`src/rtl/loop_jump_sequencer.sv`:
```
// Loop-control engine: issues one body iteration per handshake, resolves
// break / continue / disable jumps reported by the body, accumulates the
// per-iteration results and reports how the loop exited.
module loop_jump_sequencer #(
  parameter int IDX_W  = 8,
  parameter int DATA_W = 32
) (
  input  logic              clk,
  input  logic              rst,
  input  logic              start,
  input  logic [IDX_W-1:0]  loop_count,
  input  logic [1:0]        loop_mode,
  input  logic              abort,
  output logic              body_valid,
  output logic [IDX_W-1:0]  body_idx,
  input  logic              body_ready,
  input  logic [DATA_W-1:0] body_result,
  input  logic              jmp_break,
  input  logic              jmp_continue,
  input  logic              jmp_disable,
  output logic              busy,
  output logic              done,
  output logic [1:0]        exit_code,
  output logic [IDX_W-1:0]  iter_count,
  output logic [DATA_W-1:0] acc
);

  typedef enum logic [1:0] {
    S_IDLE,
    S_RUN,
    S_DONE
  } state_t;

  localparam logic [1:0] EXIT_NORMAL   = 2'd0;
  localparam logic [1:0] EXIT_BREAK    = 2'd1;
  localparam logic [1:0] EXIT_DISABLE  = 2'd2;
  localparam logic [1:0] EXIT_EMPTY    = 2'd3;
  localparam logic [1:0] MODE_DO_WHILE = 2'd2;

  state_t             state, state_n;
  logic [IDX_W-1:0]   bound, bound_n;
  logic [IDX_W-1:0]   idx_n;
  logic [IDX_W-1:0]   iter_n;
  logic [DATA_W-1:0]  acc_n;
  logic [1:0]         exit_n;
  logic [IDX_W:0]     idx_inc;
  logic               last_iter;

  // One extra bit so idx+1 never wraps before comparing against the bound.
  assign idx_inc   = {1'b0, body_idx} + (IDX_W+1)'(1);
  assign last_iter = idx_inc >= {1'b0, bound};

  assign body_valid = (state == S_RUN);
  assign busy       = (state != S_IDLE);
  assign done       = (state == S_DONE);

  // Next-state and datapath update decisions.
  always_comb begin
    // NOTE: every variable gets a default first so no path leaves it
    // unassigned; otherwise synthesis infers a latch.
    state_n = state;
    bound_n = bound;
    idx_n   = body_idx;
    iter_n  = iter_count;
    acc_n   = acc;
    exit_n  = exit_code;
    unique case (state)
      S_IDLE: begin
        if (start) begin
          acc_n  = '0;
          iter_n = '0;
          idx_n  = '0;
          exit_n = EXIT_NORMAL;
          if (loop_count == '0 && loop_mode != MODE_DO_WHILE) begin
            state_n = S_DONE;
            exit_n  = EXIT_EMPTY;
            bound_n = '0;
          end else begin
            state_n = S_RUN;
            // Do-while with a zero count still runs its body once.
            bound_n = (loop_count == '0) ? IDX_W'(1) : loop_count;
          end
        end
      end
      S_RUN: begin
        if (abort) begin
          // External disable wins over a same-cycle handshake.
          state_n = S_DONE;
          exit_n  = EXIT_DISABLE;
        end else if (body_ready) begin
          iter_n = iter_count + IDX_W'(1);
          if (jmp_disable) begin
            state_n = S_DONE;
            exit_n  = EXIT_DISABLE;
          end else if (jmp_break) begin
            state_n = S_DONE;
            exit_n  = EXIT_BREAK;
          end else begin
            if (!jmp_continue) acc_n = acc + body_result;
            if (last_iter) begin
              state_n = S_DONE;
              exit_n  = EXIT_NORMAL;
            end else begin
              idx_n = idx_inc[IDX_W-1:0];
            end
          end
        end
      end
      S_DONE:  state_n = S_IDLE;
      default: state_n = S_IDLE;
    endcase
  end

  // State and datapath registers with synchronous reset.
  always_ff @(posedge clk) begin
    // NOTE: sequential state uses non-blocking assignments so all registers
    // update together from values sampled before the edge.
    if (rst) begin
      state      <= S_IDLE;
      bound      <= '0;
      body_idx   <= '0;
      iter_count <= '0;
      acc        <= '0;
      exit_code  <= EXIT_NORMAL;
    end else begin
      state      <= state_n;
      bound      <= bound_n;
      body_idx   <= idx_n;
      iter_count <= iter_n;
      acc        <= acc_n;
      exit_code  <= exit_n;
    end
  end

endmodule

```
`config.mk`:
```
export PLATFORM = ihp-sg13g2
export DESIGN_NAME = loop_jump_sequencer
export DESIGN_NICKNAME = d
export VERILOG_FILES = /design/src/rtl/loop_jump_sequencer.sv
export SDC_FILE = /design/constraint.sdc
export NUM_CORES = 1
export LEC_CHECK = 0
export BUFFER_PORTS_ARGS = -buffer_cell sg13g2_buf_4
export CAP_MARGIN = 0
export CORE_MARGIN = 22
export CORE_UTILIZATION = 50
export CTS_BUF_LIST = sg13g2_buf_4
export DETAILED_ROUTE_END_ITERATION = 8
export PLACE_DENSITY_LB_ADDON = 0.25
export SLEW_MARGIN = 0
export SYNTH_ARGS = -nofsm -noshare
export SYNTH_HDL_FRONTEND = slang
export SYNTH_SLANG_ARGS = --single-unit
```
`constraint.sdc`:
```
create_clock -name clk -period 4.31 [get_ports clk]
set_input_delay 1.0775 -clock clk [delete_from_list [all_inputs] [get_ports clk]]
set_output_delay 1.0775 -clock clk [all_outputs]
set_load 0.02 [all_outputs]
```
==> results of run 1 <==
[path summary, 6_finish.rpt]
| path | from | end | cells after the start |
|---|---|---|---|
| setup / recovery | body_result[1] | acc[31] | 15 |
| hold / removal | exit_code[0] | exit_code[0] | 2 |
| setup reg to reg | acc[1] | acc[31] | 14 |
| hold reg to reg | exit_code[0] | exit_code[0] | 2 |
[layout by cell type, fill, tap and decap left out, types with 2 or more instances in the layout]
master / count
sg13g2_a21oi_1: 60
sg13g2_xnor2_1: 22
sg13g2_nor4_2: 5
sg13g2_nand3b_1: 8
sg13g2_nor3_1: 39
sg13g2_nand3_1: 13
sg13g2_nor4_1: 8
sg13g2_buf_4: 119
sg13g2_buf_1: 27
sg13g2_inv_1: 36
sg13g2_and2_1: 14
sg13g2_tiehi: 60
sg13g2_or2_2: 6
sg13g2_nor2b_1: 8
sg13g2_or4_2: 2
sg13g2_nand2_1: 46
sg13g2_a21o_1: 24
sg13g2_and3_1: 2
sg13g2_nor2_1: 98
sg13g2_or4_1: 5
sg13g2_o21ai_1: 54
sg13g2_nand2b_1: 13
sg13g2_or2_1: 14
sg13g2_a21oi_2: 2
sg13g2_or3_1: 3
sg13g2_xor2_1: 16
sg13g2_a221oi_1: 12
sg13g2_dfrbpq_1: 60
sg13g2_nand4_1: 2
sg13g2_a22oi_1: 26
[synth_stat cells]
cell             number  area share (%)
sg13g2_nand3b_1       8             1.2
sg13g2_a21o_1        24             3.6
sg13g2_nor2b_1        8            0.87
sg13g2_buf_4          4            0.69
sg13g2_or4_2          2            0.39
sg13g2_nor2_2         1            0.13
sg13g2_or3_1          3            0.45
sg13g2_and3_2         1            0.15
sg13g2_nor3_1        39             4.2
sg13g2_a22oi_1       26             3.4
sg13g2_inv_1         32             2.1
sg13g2_or2_1         14             1.5
sg13g2_or2_2          6            0.78
sg13g2_a221oi_1      12             2.1
sg13g2_o21ai_1       54             5.8
sg13g2_nand4_1        2            0.26
sg13g2_a21oi_2        2            0.35
sg13g2_nand2_1       46             4.0
sg13g2_and2_1        14             1.5
sg13g2_dfrbpq_1      60              35
sg13g2_nor4_2         5             1.3
sg13g2_nand2b_2       1            0.17
sg13g2_nand3_1       13             1.4
sg13g2_xnor2_1       22             3.8
sg13g2_buf_1         31             2.7
sg13g2_or4_1          5            0.87
sg13g2_nand2_2        1            0.13
sg13g2_and4_2         1            0.19
sg13g2_buf_8          1            0.28
sg13g2_tiehi          1           0.087
sg13g2_a21oi_1       60             6.5
sg13g2_xor2_1        16             2.8
sg13g2_and3_1         2            0.30
sg13g2_nand2b_1      13             1.4
sg13g2_nor2_1        98             8.5
sg13g2_nor4_1         8             1.0
[worst max-delay path: cells and delay by family]
family | cells | cell delay [ns]
compound gates | 8 | 1.36
simple gates | 6 | 1.01
buf+inv | 1 | 0.07
[per-stage QoR]
stage | hold WS, ns | setup WS [ns] | util (%)
CTS | 0.319 | 1.03 | 63.0
global route | 0.339 | 0.748 | 63.0
detailed placement | 0.298 | 0.752 | 61.4
floorplan | 0.287 | 1.15 | -
finish | 0.315 | 0.977 | 63.0
global placement | 0.297 | 0.836 | 61.4
[cell families (layout without fill, tap and decap cells)]
group,count (synthesis),count (layout)
AO/OA/AOI/OAI,178,178
XOR/XNOR,38,38
buffers and inverters,68,182
flip-flops,60,60
other,1,60
AND/OR/NAND/NOR,291,291
[routing by layer]
layer | GRT usage (%) | up-vias | wire (um)
Metal1 | - | 2535 | -
Metal2 | 22.0 | 2165 | 9910
Metal3 | 12.2 | 125 | 7590
Metal4 | 0.224 | 0 | 648
Metal5 | 0 | - | 0
[flip-flops by register name (all words and copies together), names as in the netlist]
signal      flops
state           2
body_idx        8
exit_code       2
bound           8
acc            32
iter_count      8
[power by group through the flow]
stage / combinational (mW) / sequential, mW / clock [mW]
5_1_grt: 0.152 / 0.766 / 0.319
3_5_place_dp: 0.135 / 0.775 / 0
2_1_floorplan: 0.0814 / 0.774 / 0
4_1_cts: 0.135 / 0.766 / 0.297
3_3_place_gp: 0.131 / 0.775 / 0
6_report: 0.137 / 0.766 / 0.288
[layout make-up]
class | count | area, um^2 | share of cell area (%)
timing repair buffer | 129 | 1680 | 16.0
clock inverter | 4 | 21.8 | 0.208
inverter | 32 | 174 | 1.67
clock buffer | 17 | 247 | 2.36
tie | 60 | 435 | 4.17
sequential | 60 | 2940 | 28.1
multi-input combinational | 507 | 4960 | 47.4
==> flow_metrics.py, run 1 <==
metrics = {
    "final_layout": {
        "layout-area-overhead-vs-synth_pct": 24.6,
        "layout.cells.non_filler": 809,
        "final_net_count": 857,
        "nFillCells": 917,
        "count_of_inserted_antenna_diode_cells": 0,
        "drive_gt1_share_pct": 17.2,
        "final_design_area_no_fill_mm2": 0.0105,
    },
    "setup_path": {
        "worstSetupStartpointType": "input pin",
        "crit_required_ns": 4.48,
        "timing.critical_path.cells": "buf_4 -> a22oi_1 -> o21ai_1 -> a221oi_1 -> nor4_2 -> or4_2 -> a21oi_2 -> nand3b_1 -> o21ai_1 -> nand3_1 -> a221oi_1 -> a221oi_1 -> or2_1 -> a221oi_1 -> or3_1",
        "slowest_stage": "sg13g2_a221oi_1",
        "setup.worst_path.class": "input pin to flop",
        "cpPeakStageDelay_ns": 0.27,
        "crit_arrival_ns": 3.50,
        "worst-path-max-fanout": 4,
        "crit_path_frequent_cell": "sg13g2_a221oi_1",
        "endpoint_kind": "flop",
        "ff2ff_setup_slack_ns": 1.60,
    },
    "power_and_ir_drop": {
        "power.total_mw": 1.19,
        "power_frac_comb_pct": 11.5,
        "total_leakage_power_nw": 436,
        "power.clock.fraction_pct": 24.2,
        "switchingPower_mw": 0.224,
        "switching_share_pct": 18.8,
        "powerDensity_mw_per_mm2": 114,
        "share_of_power_burned_in_registers_pct": 64.3,
        "max-vdd-ir-drop_uv": 1330,
        "cellInternalPower_mw": 0.966,
    },
    "clock_tree": {
        "clock-root-buffer": "sg13g2_buf_4",
        "tritoncts_num_sinks": 60,
        "number_of_buffers_created_by_cts": 17,
        "cts_resized": 0,
        "cts_max_path_buffers": 2,
        "post_cts_setup_inserts": 0,
        "cts_tree": "done",
        "insertion_delay_ns": 0.28,
        "clkTransAtPathRegs_ns": 0.04,
        "ctsHtreeMaxLevel": 4,
        "cts_hold_buf": 0,
    },
    "timing": {
        "unrepaired_setup_endpoints_after_global_routing": "no",
        "max_slew.worst_pin.slew_ns": 0.430,
        "maxSlewViolCount": 0,
        "slew_headroom_pct": 82.9,
        "timing.setup.tns_ns": 0,
        "final-hold-violation-count": 0,
        "final-setup-viol-count": 0,
        "finalClockSkew_ns": 0.00650,
        "finalCritPeriodShare_pct": 77.3,
        "max_freq_mhz": 300,
        "fin_crit_ns": 3.33,
        "pins_over_their_fanout_limit": 1,
    },
    "drt": {
        "drtIter0Drc": 287,
        "drc_errors": 0,
        "wl_final_mm": 18.1,
        "vias": 4825,
        "via_per_inst": 5.96,
        "drt-pass1-iter-count": 4,
        "drtAntennaViolNets": 0,
        "wl_per_cell_um": 22.4,
    },
    "synthesis": {
        "synth_comb_area_leader": "simple AND/OR/NAND/NOR gates",
        "synthesis.yosys.warnings": 1,
        "synth-seq-cells": 60,
        "post_synth_and_or_nand_nor_area_fraction_pct": 30.8,
        "synthesis.instances": 636,
        "post_synth_xor_area_fraction_pct": 6.58,
        "synth_sequential_area_ratio_pct": 35.1,
        "ys_types": 36,
        "synth.avg_cell_area_um2": 13.2,
        "post_synth_instance_area_mm2": 0.00838,
        "synthMuxAreaShare_pct": 0,
        "synth-compound-area-share_pct": 21.8,
    },
    "global_route": {
        "first_global_vias": 4711,
        "grt_use_total_pct": 8.32,
        "grt_pass1_wl_mm": 29.7,
        "grt_antenna_before_repair": 0,
        "global_route_total_overflow": 0,
        "grt_start_max_net_pins": 17,
    },
    "placed_design": {
        "dpl_cell_area_mm2": 0.0102,
        "port_buffers": 102,
        "gp_congestion": 0.526,
        "place_hpwl_mm": 14.8,
        "post-place-cells": 788,
    },
    "floorplan": {
        "rows": 34,
        "well_tap_count": 0,
        "dieArea_mm2": 0.0301,
        "die_h_um": 173,
        "dieWidth_um": 173,
        "placeableCoreArea_mm2": 0.0166,
        "floorplan.initialDensity_pct": 50.5,
        "io-pin-count": 103,
    },
    "run_status": {
        "status": "finished with violations",
        "violated_checks": "fanout limit",
    },
    "worst_hold_path": {
        "hp-class": "flop to flop",
    },
    "run": {
        "max_cap_violations": 0,
    },
}
No activity file was read; power rests on OpenSTA's default activity.
==> inputs of run 2 (changes only) <==
==> constraint.sdc (replaced) <==
create_clock -name clk -period 3.1 [get_ports clk]
set_input_delay 0.775 -clock clk [delete_from_list [all_inputs] [get_ports clk]]
set_output_delay 0.775 -clock clk [all_outputs]
set_load 0.02 [all_outputs]
==> flow_metrics.py, run 2 (same netlist as run 1, synthesis figures left out) <==
metrics = {
    "global_route": {
        "grt_pass1_wl_mm": 30.6,
        "grt_antenna_before_repair": 0,
        "global_route_total_overflow": 0,
        "grt_use_total_pct": 8.58,
        "first_global_vias": 4768,
        "grt_start_max_net_pins": 17,
    },
    "drt": {
        "vias": 4865,
        "drt-pass1-iter-count": 4,
        "via_per_inst": 5.90,
        "drtIter0Drc": 331,
        "drc_errors": 0,
        "drtAntennaViolNets": 0,
        "wl_per_cell_um": 23.2,
        "wl_final_mm": 19.1,
    },
    "setup_path": {
        "setup.worst_path.class": "input pin to flop",
        "slowest_stage": "sg13g2_nor4_2",
        "cpPeakStageDelay_ns": 0.24,
        "path_delay_family": "compound AO/OA/AOI/OAI gates",
        "crit_arrival_ns": 3.03,
        "endpoint_kind": "flop",
        "worstSetupStartpointType": "input pin",
        "worst-path-max-fanout": 4,
        "timing.critical_path.cells": "buf_4 -> a22oi_1 -> o21ai_1 -> a221oi_1 -> nor4_2 -> or4_2 -> a21oi_2 -> nand3b_1 -> o21ai_1 -> buf_2 -> nand3_1 -> a221oi_1 -> buf_1 -> a21oi_1 -> xnor2_1 -> a21o_1 -> and3_1",
        "crit_buf_inv": 3,
        "crit_required_ns": 3.27,
    },
    "floorplan": {
        "die_h_um": 173,
        "well_tap_count": 0,
        "io-pin-count": 103,
        "dieWidth_um": 173,
        "placeableCoreArea_mm2": 0.0166,
        "dieArea_mm2": 0.0301,
        "floorplan.initialDensity_pct": 50.5,
        "rows": 34,
    },
    "clock_tree": {
        "insertion_delay_ns": 0.28,
        "tritoncts_num_sinks": 60,
        "number_of_buffers_created_by_cts": 17,
        "clock-root-buffer": "sg13g2_buf_4",
        "clkTransAtPathRegs_ns": 0.04,
        "ctsHtreeMaxLevel": 4,
        "cts_resized": 0,
        "cts_max_path_buffers": 2,
        "cts_hold_buf": 0,
        "cts_tree": "done",
    },
    "final_layout": {
        "nFillCells": 893,
        "final_design_area_no_fill_mm2": 0.0106,
        "largest_register": "acc",
        "mostFrequentLayoutCell": "sg13g2_buf_4",
        "layout-area-overhead-vs-synth_pct": 26.0,
        "finalCoreUtilization_pct": 63.7,
        "final_cell_mix": "sg13g2_buf_4, sg13g2_nor2_1, sg13g2_a21oi_1, sg13g2_dfrbpq_1, sg13g2_tiehi",
        "final_net_count": 872,
        "drive_gt1_share_pct": 17.1,
        "largest_register_ff_count": 32,
        "count_of_inserted_antenna_diode_cells": 0,
    },
    "placed_design": {
        "port_buffers": 102,
        "place_hpwl_mm": 15.4,
        "gp_congestion": 0.526,
        "dpl_cell_area_mm2": 0.0103,
    },
    "power_and_ir_drop": {
        "switchingPower_mw": 0.311,
        "power_frac_comb_pct": 11.6,
        "total_leakage_power_nw": 435,
        "share_of_power_burned_in_registers_pct": 64.3,
        "powerDensity_mw_per_mm2": 157,
        "switching_share_pct": 18.8,
        "cellInternalPower_mw": 1.34,
        "power.clock.fraction_pct": 24.1,
        "max-vdd-ir-drop_uv": 1750,
    },
    "run_status": {
        "violated_checks": "fanout limit",
        "status": "finished with violations",
    },
    "timing": {
        "unrepaired_setup_endpoints_after_global_routing": "no",
        "finalClockSkew_ns": 0.00817,
        "max_freq_mhz": 349,
        "maxSlewViolCount": 0,
        "max_slew.worst_pin.slew_ns": 0.403,
        "fin_crit_ns": 2.86,
        "final_layout_worst_hold_slack_ns": 0.311,
        "finalCritPeriodShare_pct": 92.4,
        "final-setup-viol-count": 0,
        "pins_over_their_fanout_limit": 1,
        "final-hold-violation-count": 0,
        "slew_headroom_pct": 83.9,
    },
    "worst_hold_path": {
        "hp-class": "flop to flop",
    },
    "run": {
        "max_cap_violations": 0,
    },
}
run 2: cell count changes in the layout (fill, tap and decap cells not counted), sizes merged:
cell	delta
buf	+15
run 2: area by class of cell:
cell class / count / area [um^2] / area share [%]
tie: 60 / 435 / 4.12
clock inverter: 4 / 21.8 / 0.206
clock buffer: 17 / 247 / 2.34
sequential: 60 / 2940 / 27.8
inverter: 32 / 174 / 1.65
multi-input combinational: 507 / 4960 / 46.9
timing repair buffer: 144 / 1790 / 16.9
run 2: worst paths after layout:
kind	startpoint	endpoint	slack, ns	cells after the start
max	body_result[1]	acc[29]	0.24	17
max reg2reg	acc[1]	acc[29]	0.55	16
min	exit_code[0]	exit_code[0]	0.31	2
min reg2reg	exit_code[0]	exit_code[0]	0.31	2
run 2: worst reg2reg max path, stage by stage (launching register included):
cell             delay [ns]
sg13g2_dfrbpq_1        0.23
sg13g2_a22oi_1         0.11
sg13g2_o21ai_1         0.20
sg13g2_a221oi_1        0.20
sg13g2_nor4_2          0.24
sg13g2_or4_2           0.17
sg13g2_a21oi_2         0.03
sg13g2_nand3b_1        0.13
sg13g2_o21ai_1         0.12
sg13g2_buf_2           0.11
sg13g2_nand3_1         0.11
sg13g2_a221oi_1        0.22
sg13g2_buf_1           0.13
sg13g2_a21oi_1         0.08
sg13g2_xnor2_1         0.12
sg13g2_a21o_1          0.13
sg13g2_and3_1          0.11
run 2: power groups by stage:
stage	Clock, mW	Combinational, mW	Sequential [mW]
5_1_grt	0.441	0.213	1.06
4_1_cts	0.409	0.191	1.06
3_3_place_gp	0	0.184	1.08
6_report	0.399	0.193	1.06
2_1_floorplan	0	0.113	1.08
3_5_place_dp	0	0.189	1.08
run 2: metrics by stage:
stage | TNS, ns | setup WS (ns) | total power, mW | std cells
final | 0 | 0.236 | 1.66 | 824
after CTS | 0 | 0.226 | 1.66 | 823
after detailed placement | -0.123 | -0.0599 | 1.27 | 802
after global placement | 0 | 0.0658 | 1.26 | 802
after floorplan | 0 | 0.238 | 1.19 | 695
after global routing | 0 | 0.0291 | 1.72 | 824
run 2: layer usage:
layer	GRT usage (%)	part of all wire, %	routed length [um]
Metal2	23.1	55	10600
Metal4	0.449	3.9	743
Metal3	12.2	41	7770
Metal5	0	0	0
run 2: what timing repair did:
item | in CTS | in global routing
setup buffers | 0 | 1
endpoints found under the setup margin | 0 | 2
endpoints found under the hold margin | 0 | 0
==> inputs of run 3 (changes only) <==
--- a/config.mk
+++ b/config.mk
@@ -5,12 +5,13 @@
 export SDC_FILE = /design/constraint.sdc
 export NUM_CORES = 1
 export LEC_CHECK = 0
-export BUFFER_PORTS_ARGS = -buffer_cell sg13g2_buf_4
+export ABC_AREA = 1
 export CAP_MARGIN = 0
 export CORE_MARGIN = 22
-export CORE_UTILIZATION = 50
+export CORE_UTILIZATION = 60
 export CTS_BUF_LIST = sg13g2_buf_4
 export DETAILED_ROUTE_END_ITERATION = 8
+export DONT_BUFFER_PORTS = 1
 export PLACE_DENSITY_LB_ADDON = 0.25
 export SLEW_MARGIN = 0
 export SYNTH_ARGS = -nofsm -noshare
==> flow_metrics.py, run 3 <==
metrics = {
    "setup_path": {
        "path_delay_family": "simple AND/OR/NAND/NOR gates",
        "crit_path_frequent_cell": "sg13g2_nand2_2",
        "worstSetupStartpointType": "input pin",
        "worst-path-max-fanout": 4,
        "crit_required_ns": 3.26,
        "slowest_stage": "sg13g2_o21ai_1",
        "endpoint_kind": "flop",
        "crit_buf_inv": 0,
        "crit_arrival_ns": 3.09,
        "cpPeakStageDelay_ns": 0.16,
        "setup.worst_path.class": "input pin to flop",
    },
    "final_layout": {
        "nFillCells": 692,
        "final_cell_mix": "sg13g2_nand2_1, sg13g2_nor2_1, sg13g2_inv_1",
        "combined_area_of_the_multi_input_logic_cells_mm2": 0.00415,
        "mostFrequentLayoutCell": "sg13g2_nand2_1",
        "final_design_area_no_fill_mm2": 0.00857,
        "final_net_count": 774,
        "largest_register": "acc",
        "layout-area-overhead-vs-synth_pct": 8.57,
        "drive_gt1_share_pct": 13.2,
        "largest_register_ff_count": 32,
        "final-seq-area_mm2": 0.00294,
        "count_of_inserted_antenna_diode_cells": 0,
    },
    "placed_design": {
        "dpl_cell_area_mm2": 0.00824,
        "port_buffers": 0,
        "placement.setup.worst_slack_ns": -0.141,
        "gp_congestion": 0.543,
        "place_hpwl_mm": 12.2,
    },
    "clock_tree": {
        "cts_tree": "done",
        "cts_hold_buf": 0,
        "insertion_delay_ns": 0.27,
        "ctsHtreeMaxLevel": 4,
        "tritoncts_num_sinks": 60,
        "cts_max_path_buffers": 2,
        "clkTransAtPathRegs_ns": 0.04,
        "clock-root-buffer": "sg13g2_buf_4",
        "number_of_buffers_created_by_cts": 17,
    },
    "run": {
        "max_cap_violations": 0,
    },
    "synthesis": {
        "synthesis.instances": 638,
        "post_synth_instance_area_mm2": 0.00789,
        "post-synth-top-area-cell": "sg13g2_dfrbpq_1",
        "synthesis.yosys.warnings": 1,
        "synth_commonest_cells": "sg13g2_nand2_1, sg13g2_nor2_1, sg13g2_a21oi_1",
        "dominantRegCellSynth": "sg13g2_dfrbpq_1",
        "synth_top_area_share_pct": 37.2,
        "synth.area.top_cells": "sg13g2_dfrbpq_1, sg13g2_nand2_1, sg13g2_a21oi_1, sg13g2_nor2_1, sg13g2_nand2_2",
        "ys_types": 31,
        "synthMostInstantiatedCell": "sg13g2_nand2_1",
        "synth-seq-cells": 60,
        "synth_sequential_area_ratio_pct": 37.2,
        "synth.avg_cell_area_um2": 12.4,
    },
    "power_and_ir_drop": {
        "max-vdd-ir-drop_uv": 2480,
        "total_leakage_power_nw": 307,
        "powerDensity_mw_per_mm2": 190,
    },
    "drt": {
        "wl_final_mm": 15.0,
        "drtAntennaViolNets": 0,
        "wl_per_cell_um": 20.7,
        "metal4WireLength_um": 487,
        "wirelength_metal2_mm": 8.30,
        "drc_errors": 0,
        "drtIter0Drc": 204,
        "drt-pass1-iter-count": 4,
        "route.metal3.wl_mm": 6.24,
        "via_per_inst": 5.58,
        "vias": 4052,
    },
    "timing": {
        "max_freq_mhz": 342,
        "max_slew.worst_pin.slew_ns": 0.279,
        "maxSlewViolCount": 0,
        "pins_over_their_fanout_limit": 1,
        "finalCritPeriodShare_pct": 94.5,
        "final-setup-viol-count": 0,
        "final_critical_path_setup_slack_ns": 0.172,
        "fin_crit_ns": 2.93,
        "slew_headroom_pct": 88.9,
        "final_layout_worst_hold_slack_ns": 0.315,
        "finalClockSkew_ns": 0.00378,
        "final-hold-violation-count": 0,
    },
    "global_route": {
        "grt_start_max_net_pins": 43,
        "grt_pass1_wl_mm": 23.8,
        "first_global_vias": 3867,
        "global_route_total_overflow": 0,
        "grt_antenna_before_repair": 0,
        "grt_use_total_pct": 8.06,
    },
    "run_status": {
        "violated_checks": "fanout limit",
        "status": "finished with violations",
    },
    "floorplan": {
        "dieWidth_um": 159,
        "rows": 30,
        "dieArea_mm2": 0.0252,
        "io-pin-count": 103,
        "floorplan.initialDensity_pct": 60.9,
        "placeableCoreArea_mm2": 0.0130,
        "well_tap_count": 0,
        "die_h_um": 159,
    },
    "worst_hold_path": {
        "hp-class": "flop to flop",
    },
}
[run 3: cell types whose count changed in the layout (fill, tap and decap cells not counted), sizes merged, moves of 23 or more]
cell	before	now
a22oi	26	3
inv	36	103
buf	161	38
nand2	47	147
nor3	39	9
nand3	13	38
[run 3: repair_timing]
| action | 4_1_cts | 5_1_grt |
|---|---|---|
| setup endpoints to repair | 0 | 3 |
| resized for setup | 0 | 0 |
| setup buffers | 0 | 9 |
[run 3: stage by stage]
stage / util (%) / std cells / power (mW) / TNS [ns]
after floorplan: - / 697 / 1.22 / 0
after global placement: 63.6 / 696 / 1.24 / 0
after detailed placement: 63.6 / 696 / 1.25 / -0.310
after CTS: 65.7 / 717 / 1.64 / 0
after global routing: 66.2 / 726 / 1.70 / -0.0988
final: 66.2 / 726 / 1.63 / 0
[run 3: power breakdown]
| group | switching, mW | internal (mW) |
|---|---|---|
| clock | 0.187 | 0.203 |
| sequential | 0.0212 | 1.07 |
| combinational | 0.0967 | 0.0453 |
| total | 0.305 | 1.32 |
[run 3: final cells by class]
cell class	count	share of cell area, %
Timing Repair Buffer	21	1.78
Sequential cell	60	34.3
Clock buffer	17	2.88
Multi-Input combinational cell	465	48.4
Inverter	99	7.28
Clock inverter	4	0.254
Tie cell	60	5.08
[run 3: worst paths after layout]
kind | start | endpoint | slack [ns] | cells past startpoint
worst min register to register | bound[3] | bound[3] | 0.31 | 2
worst max-delay path | body_result[0] | acc[30] | 0.17 | 33
worst min-delay path | bound[3] | bound[3] | 0.31 | 2
worst max register to register | acc[1] | acc[30] | 0.35 | 33
[run 3: worst reg2reg max path: cells and delay by family, from the launching register on]
family             cells  stage delay [ns]
DFF                    1             0.29
and+or+nand+nor       31             2.13
AOI/OAI and AO/OA      2             0.22
[run 3: metal layers]
layer   share of wire (%)  GRT usage (%)
Metal5                  0              0
Metal4                3.2          0.125
Metal3                 42           12.4
Metal2                 55           20.7
[run 3: cell families after synthesis]
logic type / share of synthesized area, %
AO/OA/AOI/OAI: 16.2
AND/OR/NAND/NOR: 34.2
XOR/XNOR: 2.21
flip-flops: 37.2
other: 0.0919
buffers and inverters: 10.1
